<file path="config.mk">
export PLATFORM = asap7
export DESIGN_NAME = adc_scan_sequencer_flat
export DESIGN_NICKNAME = d
export VERILOG_FILES = /design/src/rtl/adc_scan_sequencer_if.sv /design/src/rtl/adc_scan_sequencer.sv /design/src/flat_wrapper.sv
export SDC_FILE = /design/constraint.sdc
export NUM_CORES = 1
export LEC_CHECK = 0
export ABC_AREA = 1
export BUFFER_PORTS_ARGS = -buffer_cell BUFx4_ASAP7_75t_R
export CORE_MARGIN = 1.2
export CORE_UTILIZATION = 39
export CORNER = WC
export CTS_CLUSTER_DIAMETER = 20
export DETAILED_ROUTE_END_ITERATION = 6
export GPL_TIMING_DRIVEN = 0
export HOLD_SLACK_MARGIN = 5.0
export PLACE_DENSITY = 0.6
export SYNTH_ARGS = -nofsm -noshare
export SYNTH_HDL_FRONTEND = slang
export SYNTH_SLANG_ARGS = --single-unit
</file>
<file path="constraint.sdc">
# times in ps, capacitances in fF
create_clock -name clk -period 730 [get_ports clk]
set_input_delay 146 -clock clk [delete_from_list [all_inputs] [get_ports clk]]
set_output_delay 146 -clock clk [all_outputs]
set_load 1 [all_outputs]
</file>
<file path="src/rtl/adc_scan_sequencer_if.sv">
//------------------------------------------------------------------------------
// Module      : adc_scan_sequencer_if
// Description : Frame-level command/response link between the scan sequencer
//               and the LTC2308 SPI frame engine.
// Revision    : 1.0 - initial release
//------------------------------------------------------------------------------
`default_nettype none

interface adc_scan_sequencer_if;
  logic        cmd_valid;
  logic        cmd_ready;
  logic [5:0]  cmd_cfg;
  logic        rsp_valid;
  logic [11:0] rsp_data;

  modport master (
    output cmd_valid,
    output cmd_cfg,
    input  cmd_ready,
    input  rsp_valid,
    input  rsp_data
  );

  modport slave (
    input  cmd_valid,
    input  cmd_cfg,
    output cmd_ready,
    output rsp_valid,
    output rsp_data
  );
endinterface

`default_nettype wire

</file>
<file path="src/rtl/adc_scan_sequencer.sv">
//------------------------------------------------------------------------------
// Module      : adc_scan_sequencer
// Description : Periodic multi-channel LTC2308 scan sequencer; realigns the
//               one-frame-late results to their channels and holds them.
// Revision    : 1.0 - initial release
//------------------------------------------------------------------------------
`default_nettype none

module adc_scan_sequencer #(
  parameter int SCAN_DIV = 50000,
  parameter int TIMEOUT  = 4096
) (
  input  logic                  clk,
  input  logic                  reset,
  input  logic                  enable,
  input  logic [7:0]            chan_mask,
  input  logic                  unipolar,
  input  logic                  clr_err,
  adc_scan_sequencer_if.master  bus,
  input  logic [2:0]            rd_ch,
  output logic [11:0]           rd_data,
  output logic                  rd_valid,
  output logic                  scan_done,
  output logic [15:0]           scan_count,
  output logic                  overrun,
  output logic                  timeout_err
);

  localparam int                  c_DIV_W     = (SCAN_DIV > 2) ? $clog2(SCAN_DIV) : 1;
  localparam int                  c_TO_W      = $clog2(TIMEOUT + 1);
  localparam logic [c_DIV_W-1:0]  c_DIV_LOAD  = c_DIV_W'(SCAN_DIV - 1);
  localparam logic [c_TO_W-1:0]   c_TO_LAST   = c_TO_W'(TIMEOUT - 1);

  typedef enum logic [1:0] {
    S_IDLE     = 2'd0,
    S_ISSUE    = 2'd1,
    S_WAIT_RSP = 2'd2,
    S_NEXT     = 2'd3
  } state_t;

  function automatic logic [2:0] lowest_set(input logic [7:0] m);
    lowest_set = 3'd0;
    for (int i = 7; i >= 0; i--) begin
      if (m[i]) lowest_set = 3'(i);
    end
  endfunction

  function automatic logic [5:0] cfg_word(input logic [2:0] c, input logic uni);
    cfg_word = {1'b1, c[0], c[2], c[1], uni, 1'b0};
  endfunction

  state_t              r_state, w_state_nxt;
  logic [c_DIV_W-1:0]  r_tick_cnt;
  logic [c_TO_W-1:0]   r_to_cnt;
  logic [7:0]          r_scan_mask;
  logic [2:0]          r_ch;
  logic [2:0]          r_issued_ch;
  logic [2:0]          r_store_ch;
  logic                r_first;
  logic                r_flushed;
  logic [5:0]          r_cfg;
  logic [11:0]         r_result [8];
  logic [7:0]          r_valid;
  logic                r_scan_done;
  logic [15:0]         r_scan_count;
  logic                r_overrun;
  logic                r_timeout_err;

  logic                w_tick;
  logic [7:0]          w_higher;
  logic                w_start, w_accept, w_store, w_timeout, w_advance, w_flush, w_done;

  assign w_tick   = enable && (r_tick_cnt == '0);
  // Channels of the latched mask strictly above the current one.
  assign w_higher = r_scan_mask & ~((8'd2 << r_ch) - 8'd1);

  always_ff @(posedge clk or negedge reset) begin
    if (!reset) r_state <= S_IDLE;
    else        r_state <= w_state_nxt;
  end

  always_comb begin
    w_state_nxt = r_state;
    w_start     = 1'b0;
    w_accept    = 1'b0;
    w_store     = 1'b0;
    w_timeout   = 1'b0;
    w_advance   = 1'b0;
    w_flush     = 1'b0;
    w_done      = 1'b0;
    case (r_state)
      S_IDLE: begin
        if (w_tick && (chan_mask != '0)) begin
          w_start     = 1'b1;
          w_state_nxt = S_ISSUE;
        end
      end
      S_ISSUE: begin
        if (bus.cmd_ready) begin
          w_accept    = 1'b1;
          w_state_nxt = S_WAIT_RSP;
        end
      end
      S_WAIT_RSP: begin
        if (bus.rsp_valid) begin
          w_store     = !r_first;
          w_state_nxt = S_NEXT;
        end else if (r_to_cnt == c_TO_LAST) begin
          w_timeout   = 1'b1;
          w_state_nxt = S_IDLE;
        end
      end
      S_NEXT: begin
        if (w_higher != '0) begin
          w_advance   = 1'b1;
          w_state_nxt = S_ISSUE;
        end else if (!r_flushed) begin
          w_flush     = 1'b1;
          w_state_nxt = S_ISSUE;
        end else begin
          w_done      = 1'b1;
          w_state_nxt = S_IDLE;
        end
      end
      default: w_state_nxt = S_IDLE;
    endcase
  end

  always_ff @(posedge clk or negedge reset) begin
    if (!reset) begin
      r_tick_cnt    <= c_DIV_LOAD;
      r_to_cnt      <= '0;
      r_scan_mask   <= '0;
      r_ch          <= '0;
      r_issued_ch   <= '0;
      r_store_ch    <= '0;
      r_first       <= 1'b0;
      r_flushed     <= 1'b0;
      r_cfg         <= '0;
      r_valid       <= '0;
      r_scan_done   <= 1'b0;
      r_scan_count  <= '0;
      r_overrun     <= 1'b0;
      r_timeout_err <= 1'b0;
      for (int i = 0; i < 8; i++) r_result[i] <= '0;
    end else begin
      if (!enable || (r_tick_cnt == '0)) r_tick_cnt <= c_DIV_LOAD;
      else                               r_tick_cnt <= r_tick_cnt - 1'b1;

      if (w_start) begin
        r_scan_mask <= chan_mask;
        r_ch        <= lowest_set(chan_mask);
        r_cfg       <= cfg_word(lowest_set(chan_mask), unipolar);
        r_first     <= 1'b1;
        r_flushed   <= 1'b0;
      end
      if (w_advance) begin
        r_ch  <= lowest_set(w_higher);
        r_cfg <= cfg_word(lowest_set(w_higher), unipolar);
      end
      // The flush frame repeats the last channel only to clock out its result.
      if (w_flush) begin
        r_flushed <= 1'b1;
        r_cfg     <= cfg_word(r_ch, unipolar);
      end

      if (w_accept) begin
        r_to_cnt    <= '0;
        r_issued_ch <= r_ch;
        r_store_ch  <= r_issued_ch;
      end else if (r_state == S_WAIT_RSP) begin
        r_to_cnt <= r_to_cnt + 1'b1;
      end

      if ((r_state == S_WAIT_RSP) && bus.rsp_valid) r_first <= 1'b0;
      if (w_store) begin
        r_result[r_store_ch] <= bus.rsp_data;
        r_valid[r_store_ch]  <= 1'b1;
      end

      r_scan_done <= w_done;
      if (w_done) r_scan_count <= r_scan_count + 1'b1;

      // A new error in the same cycle as clr_err keeps the flag set.
      if (w_tick && (r_state != S_IDLE)) r_overrun <= 1'b1;
      else if (clr_err)                  r_overrun <= 1'b0;
      if (w_timeout)    r_timeout_err <= 1'b1;
      else if (clr_err) r_timeout_err <= 1'b0;
    end
  end

  assign bus.cmd_valid = (r_state == S_ISSUE);
  assign bus.cmd_cfg   = r_cfg;
  assign rd_data       = r_result[rd_ch];
  assign rd_valid      = r_valid[rd_ch];
  assign scan_done     = r_scan_done;
  assign scan_count    = r_scan_count;
  assign overrun       = r_overrun;
  assign timeout_err   = r_timeout_err;

endmodule

`default_nettype wire

</file>
<file path="src/flat_wrapper.sv">
// flat-port wrapper written by rule: the top's interface ports become plain ports
module adc_scan_sequencer_flat 
#(
  parameter int SCAN_DIV = 50000,
  parameter int TIMEOUT  = 4096
)
  (clk, reset, enable, chan_mask, unipolar, clr_err, rd_ch, rd_data, rd_valid, scan_done, scan_count, overrun, timeout_err, bus_cmd_valid, bus_cmd_cfg, bus_cmd_ready, bus_rsp_valid, bus_rsp_data);
  adc_scan_sequencer_if bus_i ();
  input  logic clk;
  input  logic reset;
  input  logic enable;
  input  logic [7:0] chan_mask;
  input  logic unipolar;
  input  logic clr_err;
  input  logic [2:0] rd_ch;
  output logic [11:0] rd_data;
  output logic rd_valid;
  output logic scan_done;
  output logic [15:0] scan_count;
  output logic overrun;
  output logic timeout_err;
  output wire logic [$bits(bus_i.cmd_valid)-1:0] bus_cmd_valid;
  output wire logic [$bits(bus_i.cmd_cfg)-1:0] bus_cmd_cfg;
  input wire logic [$bits(bus_i.cmd_ready)-1:0] bus_cmd_ready;
  input wire logic [$bits(bus_i.rsp_valid)-1:0] bus_rsp_valid;
  input wire logic [$bits(bus_i.rsp_data)-1:0] bus_rsp_data;
  assign bus_cmd_valid = bus_i.cmd_valid;
  assign bus_cmd_cfg = bus_i.cmd_cfg;
  assign bus_i.cmd_ready = bus_cmd_ready;
  assign bus_i.rsp_valid = bus_rsp_valid;
  assign bus_i.rsp_data = bus_rsp_data;
  adc_scan_sequencer #(.SCAN_DIV(SCAN_DIV), .TIMEOUT(TIMEOUT)) u_core (.clk(clk), .reset(reset), .enable(enable), .chan_mask(chan_mask), .unipolar(unipolar), .clr_err(clr_err), .bus(bus_i), .rd_ch(rd_ch), .rd_data(rd_data), .rd_valid(rd_valid), .scan_done(scan_done), .scan_count(scan_count), .overrun(overrun), .timeout_err(timeout_err));
endmodule
</file>
Yosys cells after proc, flatten, opt, wreduce, memory -nomap -nowiden. Cells that the tools add are included.

Equal/unequal tests: 7. Magnitude comparators: 6. Add/sub/neg operators: 4. Bitwise gates (word level): 5. Shift operators: 1. Reduce and logical (&&, ||, !) cells: 22. Multiplexer cells: 65.

Operators by type and width (number): $bwmux W96 (1); $mux W3 (18); $bmux W12 S3 (1); $demux W12 S3 (1); $mux W12 (3); $mux W1 (27); $mux W13 (2); $mux W6 (3); $add A16 B1 Y16 const B (1); $logic_not A16 Y1 (1); $mux W16 (1); $reduce_bool A8 Y1 (2); $sub A16 B1 Y16 const B (1); $reduce_bool A2 Y1 (7); $add A13 B1 Y13 const B (1); $eq A13 B12 Y1 const B (1); $mux W2 (5); $and A8 B8 Y8 (1); $ge A4 B4 Y1 const B (2); $lt A3 B4 Y1 const B (2); $not A3 Y4 (2); $not A8 Y8 (1); $or A8 B8 Y8 (1); $pmux W2 S4 (1); other kinds (16) (24).

Register bits: 179. Input bits: 30.

Depth between registers and ports, before layout. Gate-level depths: netlist of the first run.

Depth after elaboration: 14. Mapped depth: 11.

Worst setup path before layout of the first run. No wires, ideal clock.

Path type: input -> output. Start point: in rd_ch[1]. End point: out rd_data[10]. Cell stages on the path: 7. Slack: 192.3 ps. Arrival: 391.7 ps. Cells stage by stage: BUFx2 -> INVx1 -> BUFx2 -> AO21x1 -> AO21x1 -> AO21x1 -> NAND2x1.

Longest elaborated chain between the ends: 4.

Ends and longest elaborated chain: from (decl) (line flat_wrapper.sv:15) `input logic [2:0] rd_ch;`; $not A3 Y4 (implied by the code) (line adc_scan_sequencer.sv:194) `assign rd_data = r_result[rd_ch];`; $bmux W12 S3 (line adc_scan_sequencer.sv:194); $mux W12 (implied by the code) (2 in a row) (line adc_scan_sequencer.sv:194); to (decl) (line flat_wrapper.sv:16) `output logic [11:0] rd_data;`.

Every way passes these cells. The select of a mux whose other input is x is not followed.

Worst setup path after layout of the first run.
Start point: in rd_ch[1]. End point: out rd_data[3].

The elaborated chain is that of the path after synthesis.

==> results of run 1 <==
[worst max-delay path, cell delays in order]
cell	delay, ps
BUFx2	40
INVx1	58
BUFx2	74
OA21x2	44
OA21x2	34
OAI21x1	20
NAND2x1	30
BUFx4	39
[area by class of cell]
type / count / area (um^2) / area share [%]
flip-flops and latches: 177 / 67.1 / 40.7
multi-input cells: 633 / 62.3 / 37.7
tie cells: 178 / 7.79 / 4.72
repair buffers: 67 / 7.58 / 4.59
inverters: 144 / 6.33 / 3.83
plain buffers: 57 / 4.49 / 2.72
well taps: 138 / 4.02 / 2.44
clock buffers: 20 / 3.82 / 2.31
clock inverters: 12 / 1.65 / 0.998
[power by group]
group | switching (mW) | internal (mW) | leakage (nW) | total (mW)
Sequential | 0.000286 | 0.157 | 430 | 0.157
Combinational | 0.0238 | 0.0146 | 1330 | 0.0398
Clock | 0.0909 | 0.0929 | 98.7 | 0.184
[cells by family (layout without fill, tap and decap cells)]
family | count (synthesis) | count (layout) | share of synthesized area [%]
AOI/OAI and AO/OA | 319 | 319 | 22.6
and+or+nand+nor | 300 | 300 | 20.2
buffers and inverters | 201 | 300 | 7.71
DFF | 177 | 177 | 47.8
xor gates and xnor gates | 14 | 14 | 1.60
other | 2 | 178 | 0.0624
[metrics by stage]
step / util (%) / setup WS (ps) / std cells
floorplan: - / 192 / 1189
global placement: 45.1 / 96.1 / 1392
detailed placement: 45.3 / 95.9 / 1394
CTS: 46.9 / 95.8 / 1426
global route: 46.9 / 80.3 / 1426
finish: 46.9 / 95.8 / 1426
[worst paths after layout]
kind                            depth (start not counted)  slack [ps]               endpoint              start
max in group asynchronous                               3         452  u_core.r_tick_cnt[15]              reset
worst min-delay path                                    1          28    u_core.r_result[33]              reset
worst max-delay path                                    8          96             rd_data[3]           rd_ch[1]
min in group clk                                        3          57  u_core.bus.cmd_cfg[1]           unipolar
worst min register to register                          1          80      u_core.r_valid[7]  u_core.r_valid[7]
worst max register to register                          6         193   u_core.scan_count[0]     u_core.r_ch[2]
[placed cells by master, fill, tap and decap left out, types with 17 or more instances in the layout]
master | synthesis | layout
DFFASRHQNx1 | 177 | 177
OAI21x1 | 39 | 39
AND3x1 | 18 | 18
BUFx2 | 54 | 55
NOR2x1 | 105 | 105
BUFx4 | 0 | 65
INVx1 | 143 | 143
TIEHIx1 | 1 | 177
AO21x1 | 140 | 140
BUFx10 | 0 | 17
OA21x2 | 113 | 113
NAND2x1 | 118 | 118
[per-layer routing]
metal / vias to the layer above / GRT usage (%) / share of wire, %
M1: 3608 / - / -
M4: 54 / 2.07 / 7.1
M7: - / 0 / 0
M5: 0 / 1.59 / 1.9
M3: 368 / 15.0 / 49
M2: 5440 / 18.1 / 42
M6: 0 / 0 / 0
[cells in the mapped netlist (2+ instances only)]
| master | number | area [um^2] |
|---|---|---|
| AO21x1 | 140 | 12.2 |
| BUFx6f | 2 | 0.292 |
| OR5x1 | 8 | 0.933 |
| NOR2x2 | 3 | 0.437 |
| AND3x1 | 18 | 1.57 |
| NOR3x1 | 8 | 1.28 |
| OR3x1 | 10 | 0.875 |
| AND2x2 | 9 | 0.787 |
| OR4x1 | 3 | 0.306 |
| AOI21x1 | 15 | 1.75 |
| NAND2x2 | 5 | 0.729 |
| NOR2x1 | 105 | 9.19 |
| NAND3x1 | 10 | 1.60 |
| DFFASRHQNx1 | 177 | 67.1 |
| OA21x2 | 113 | 11.5 |
| OAI21x1 | 39 | 4.55 |
| NAND2x1 | 118 | 10.3 |
| INVx1 | 143 | 6.25 |
| OR2x2 | 2 | 0.175 |
| BUFx2 | 54 | 3.94 |
| OAI22x1 | 2 | 0.292 |
| AO32x1 | 7 | 0.816 |
| XOR2x2 | 14 | 2.25 |
[flip-flops by register name (all words and copies together), names as in the netlist]
signal and count:
u_core.bus.cmd_cfg 5, u_core.overrun 1, u_core.r_ch 3, u_core.r_first 1, u_core.r_flushed 1, u_core.r_issued_ch 3, u_core.r_result 96, u_core.r_scan_mask 7
u_core.r_state 2, u_core.r_store_ch 3, u_core.r_tick_cnt 16, u_core.r_to_cnt 13, u_core.r_valid 8, u_core.scan_count 16, u_core.scan_done 1, u_core.timeout_err 1
==> impl_metrics.json, run 1 <==
{
  "grt_pass1_wl_um": 4390,
  "dr.pass1.iters": 4,
  "grt_max_degree": 68,
  "synth_ff_type": "DFFASRHQNx1",
  "start_util_pct": 39.8,
  "period_needed_ps": 634,
  "path_clk_slew_ps": 26,
  "drtIter0Drc": 210,
  "ios": 69,
  "root_buffer": "BUFx4",
  "status": "finished, final reports clean",
  "drv_slew": 0,
  "cp_max_fo": 10,
  "cp.arrival_ps": 488,
  "htreeDepth": 4,
  "vias": 9470,
  "drtAntennaViolNets": 0,
  "drcViolationCount": 0,
  "placed_area_um2": 160,
  "yosys_warnings": 1,
  "die_y_um": 21.4,
  "setup_viol_count_final": 0,
  "critPathKind": "primary input to output pin",
  "nets": 1305,
  "die_area_um2": 457,
  "diodes": 0,
  "vias_per_cell": 6.64,
  "syn_to_final_growth_pct": 17.7,
  "cts_buffers": 17,
  "min_path_type": "primary input to async pin",
  "power_density_nw_per_um2": 2310,
  "insertion_delay_ps": 129,
  "totalWireLength_um": 2790,
  "ys_types": 31,
  "overflow": 0,
  "die_x_um": 21.4,
  "wl_m2_um": 1170,
  "rsz0062_at_grt": "no",
  "tns_ps": 0,
  "routabilityCongestion": 0.553,
  "port_buffers": 65,
  "total_power_mw": 0.381,
  "cts_setup_buffers": 0,
  "hold_buffers": 0,
  "cts_tree": "built",
  "num-fill-cells": 1891,
  "p_leak_nw": 1860,
  "synth_cells": 1013,
  "synthArstFlopShare_pct": 100,
  "wl_m4_um": 199,
  "ir_worst_vdd_uv": 1760,
  "cts_max_path_buffers": 2,
  "max_slew_margin_pct": 55.1,
  "tightest_slew_ps": 144,
  "drive_gt1_share_pct": 23.7,
  "seq_area_frac_synth_pct": 47.8,
  "fin_skew_ps": 9.05,
  "finalHoldViolCount": 0,
  "grt_pass1_vias": 8536,
  "synth.avg_cell_area_um2": 0.138,
  "fmax_mhz": 1580,
  "routedWlPerCell_um": 1.95,
  "grt_usage_pct": 7.54,
  "start_kind": "primary input",
  "holdWs_ps": 27.9,
  "synth.cell_area_um2": 140,
  "ys_seq_elements": 177,
  "end_kind": "output pin",
  "cts_resized": 0,
  "drv_cap": 0,
  "rows": 69,
  "core_um2": 352,
  "final_area_um2": 165,
  "period_share_pct": 86.9,
  "m3_length_um": 1370,
  "place_hpwl_um": 2040,
  "cts.sinks": 177,
  "cp.required_ps": 584
}
Note: power is estimated with default switching activity, not from simulation.
==> run 2, diff against run 1 <==
REMOVE_ABC_BUFFERS = 1   (was unset)
==> impl_metrics.json, run 2 (same netlist as run 1, synthesis figures left out) <==
{
  "rows": 69,
  "cp_max_fo": 53,
  "grt_usage_pct": 7.09,
  "grt_max_degree": 66,
  "total_power_mw": 0.378,
  "die_area_um2": 457,
  "cts_buffers": 17,
  "end_kind": "output pin",
  "syn_to_final_growth_pct": 17.9,
  "dr.pass1.iters": 3,
  "totalWireLength_um": 2610,
  "hold_buffers": 0,
  "timing.reg2reg.setup_slack_ps": 122,
  "root_buffer": "BUFx4",
  "period_needed_ps": 714,
  "drive_gt1_share_pct": 22.3,
  "overflow": 0,
  "min_path_type": "primary input to async pin",
  "wl_m4_um": 150,
  "cp.required_ps": 584,
  "fmax_mhz": 1400,
  "place_hpwl_um": 1830,
  "placed_area_um2": 160,
  "power_density_nw_per_um2": 2290,
  "status": "finished, final reports clean",
  "critPathKind": "primary input to output pin",
  "die_x_um": 21.4,
  "core_um2": 352,
  "grt_pass1_wl_um": 4220,
  "mostFrequentLayoutCells": "DFFASRHQNx1 (177), TIEHIx1 (177), AO21x1 (140), INVx1 (140), NAND2x1 (118)",
  "fin_skew_ps": 8.80,
  "setup_viol_count_final": 0,
  "regMostFlops": "u_core.r_result",
  "max_slew_margin_pct": 28.0,
  "grt_pass1_vias": 8379,
  "drtIter0Drc": 233,
  "start_kind": "primary input",
  "cp.arrival_ps": 568,
  "drtAntennaViolNets": 0,
  "port_buffers": 67,
  "vias_per_cell": 6.51,
  "routedWlPerCell_um": 1.86,
  "routabilityCongestion": 0.531,
  "nets": 1279,
  "vias": 9111,
  "insertion_delay_ps": 127,
  "cts.sinks": 177,
  "final_area_um2": 165,
  "htreeDepth": 4,
  "finalHoldViolCount": 0,
  "wl_m2_um": 1080,
  "rsz0062_at_grt": "no",
  "ios": 69,
  "diodes": 0,
  "drcViolationCount": 0,
  "ir_worst_vdd_uv": 1210,
  "cts_max_path_buffers": 2,
  "tightest_slew_ps": 231,
  "path_clk_slew_ps": 26,
  "p_leak_nw": 1890,
  "drv_cap": 0,
  "cts_tree": "built",
  "start_util_pct": 39.8,
  "largest_register_ff_count": 96,
  "drv_slew": 0,
  "m3_length_um": 1320,
  "die_y_um": 21.4,
  "period_share_pct": 97.8
}
## run 2: power by group
part | internal (mW) | switching, mW
sequential | 0.157 | 0.000268
combinational | 0.0148 | 0.0231
clock | 0.0916 | 0.0898
## run 2: worst paths after layout
path | from | endpoint | cells past startpoint
worst max-delay path | rd_ch[0] | rd_data[4] | 8
worst min-delay path | reset | u_core.r_result[47] | 1
worst max register to register | u_core.r_state[0] | u_core.r_result[27] | 8
worst min register to register | u_core.r_valid[4] | u_core.r_valid[4] | 1
max in group asynchronous | reset | u_core.r_tick_cnt[0] | 3
min in group clk | unipolar | u_core.bus.cmd_cfg[1] | 3
## run 2: repair_timing
item | in CTS | in global routing
gates resized for setup | 1 | 1
setup buffers | 0 | 0
endpoints found under the hold margin | 0 | 0
endpoints found under the setup margin | 6 | 4
## run 2: layout make-up
type	count	area, um^2
fillers	1846	187
flip-flops and latches	177	67.1
multi-input cells	633	62.3
repair buffers	98	12.3
tie cells	178	7.79
inverters	144	6.40
well taps	138	4.02
clock buffers	19	3.75
clock inverters	13	1.85
## run 2: metrics by stage
step	hold WS [ps]	TNS (ps)	setup slack, ps	util (%)	instances
after floorplan	76.7	0	87.7	-	1132
after detailed placement	79.6	-28.1	-12.9	45.4	1368
final	22.8	0	15.8	47.0	1400
after CTS	24.8	0	9.56	47.0	1400
after global routing	18.1	0	3.66	47.0	1400
after global placement	79.7	-2724	-219	43.8	1337
## run 2: worst max-delay path, cell delays in order
cell,delay (ps)
BUFx4,89
INVx4,69
BUFx12,70
AO21x1,36
AO21x1,35
AO21x1,36
NAND2x1,22
BUFx4,41
## run 2: layer usage
layer | vias to the layer above | GRT usage, % | share of wire [%]
M7 | - | 0 | 0
M6 | 0 | 0 | 0
M5 | 0 | 1.56 | 1.9
M4 | 53 | 1.61 | 5.8
M3 | 317 | 14.7 | 51
M2 | 5185 | 16.6 | 42
M1 | 3556 | - | -
==> run 3, diff against run 2 <==
BUFFER_PORTS_ARGS = -buffer_cell BUFx2_ASAP7_75t_R   (was -buffer_cell BUFx4_ASAP7_75t_R)
==> impl_metrics.json, run 3 (same netlist as run 1, synthesis figures left out) <==
{
  "status": "finished, final reports clean",
  "hold_buffers": 0,
  "period_share_pct": 96.8,
  "routabilityCongestion": 0.530,
  "num-fill-cells": 1820,
  "final_area_um2": 165,
  "syn_to_final_growth_pct": 17.5,
  "period_needed_ps": 707,
  "overflow": 0,
  "max_slew_margin_pct": 28.0,
  "vias": 9158,
  "cp.required_ps": 584,
  "ir_worst_vdd_uv": 1050,
  "dr.pass1.iters": 4,
  "tightest_slew_ps": 230,
  "insertion_delay_ps": 130,
  "cts_tree": "built",
  "htreeDepth": 4,
  "fmax_mhz": 1410,
  "holdWs_ps": 18.4,
  "place_hpwl_um": 1850,
  "worstSetupStartpoint": "rd_ch[1]",
  "drv_cap": 0,
  "mostFrequentLayoutCells": "DFFASRHQNx1 (177), TIEHIx1 (177), AO21x1 (140), INVx1 (140), NAND2x1 (118)",
  "multi_input_area_um2": 62.3,
  "finalHoldViolCount": 0,
  "start_kind": "primary input",
  "grt_pass1_vias": 8440,
  "drtIter0Drc": 209,
  "cts_buffers": 17,
  "routedWlPerCell_um": 1.86,
  "critPathKind": "primary input to output pin",
  "cp.arrival_ps": 561,
  "port_buffers": 67,
  "die_x_um": 21.4,
  "p_leak_nw": 1840,
  "cts_setup_buffers": 0,
  "cts_max_path_buffers": 2,
  "drive_gt1_share_pct": 22.5,
  "grt_pass1_wl_um": 4260,
  "root_buffer": "BUFx4",
  "cts.sinks": 177,
  "rows": 69,
  "end_kind": "output pin",
  "grt_usage_pct": 7.13,
  "setup_viol_count_final": 0,
  "drtAntennaViolNets": 0,
  "diodes": 0,
  "layout_setup_ws_ps": 23.1,
  "place_ws_ps": 22.2,
  "grt_max_degree": 66,
  "largest_register_ff_count": 96,
  "cts_resized": 0,
  "ios": 69,
  "fin_skew_ps": 9.26,
  "start_util_pct": 39.8,
  "die_area_um2": 457,
  "r2r-start": "u_core.r_state[0]",
  "die_y_um": 21.4,
  "cp_max_fo": 27,
  "nets": 1282,
  "core_um2": 352,
  "rsz0062_at_grt": "no",
  "totalWireLength_um": 2620,
  "path_clk_slew_ps": 28,
  "ff_latch_area_um2": 67.1,
  "power_density_nw_per_um2": 2310,
  "drcViolationCount": 0,
  "placed_area_um2": 159,
  "tns_ps": 0,
  "vias_per_cell": 6.53,
  "min_path_type": "primary input to async pin",
  "drv_slew": 0,
  "regMostFlops": "u_core.r_result"
}
-- run 3: cell count changes in the layout (fill, tap and decap cells not counted), sizes merged --
| cell | delta |
|---|---|
| BUF | +2 |
| CKINVDC | +2 |
| INV | -1 |
-- run 3: per-layer routing --
layer  track usage, %  wire (um)
M2               16.7       1070
M3               14.7       1330
M4               1.87        169
M5               1.35         45
M6                  0          0
M7                  0          0
-- run 3: final timing paths --
kind,to,slack [ps],cells past startpoint
hold reg to reg,u_core.r_valid[0],80,1
max in group asynchronous,u_core.r_tick_cnt[0],516,3
min in group clk,u_core.bus.cmd_cfg[1],42,3
setup / recovery,rd_data[4],23,8
hold / removal,u_core.r_result[47],18,1
setup reg to reg,u_core.r_result[61],99,9
-- run 3: cell type report --
class / count / area share, %
clock buffers: 18 / 2.17
clock inverters: 14 / 1.54
inverters: 144 / 3.87
multi-input cells: 633 / 37.8
flip-flops and latches: 177 / 40.7
well taps: 138 / 2.44
tie cells: 178 / 4.72
repair buffers: 101 / 6.79
-- run 3: power by group --
part	internal, mW	total (mW)	leakage [nW]	switching [mW]
logic	0.0136	0.0382	1310	0.0233
clock network	0.0903	0.185	98.8	0.0950
registers	0.157	0.157	430	0.000273
total	0.260	0.381	1840	0.119
-- run 3: metrics by stage --
step | utilization [%] | power, mW | cells
floorplan | - | 0.183 | 1132
global placement | 43.3 | 0.198 | 1337
detailed placement | 45.1 | 0.200 | 1371
CTS | 46.8 | 0.384 | 1403
global route | 46.8 | 0.394 | 1403
finish | 46.8 | 0.381 | 1403
-- run 3: worst max-delay path, cell delays in order --
cell	delay (ps)
BUFx2	93
INVx2	93
BUFx6f	60
AO21x1	37
AO21x1	33
AO21x1	34
NAND2x1	23
BUFx2	34
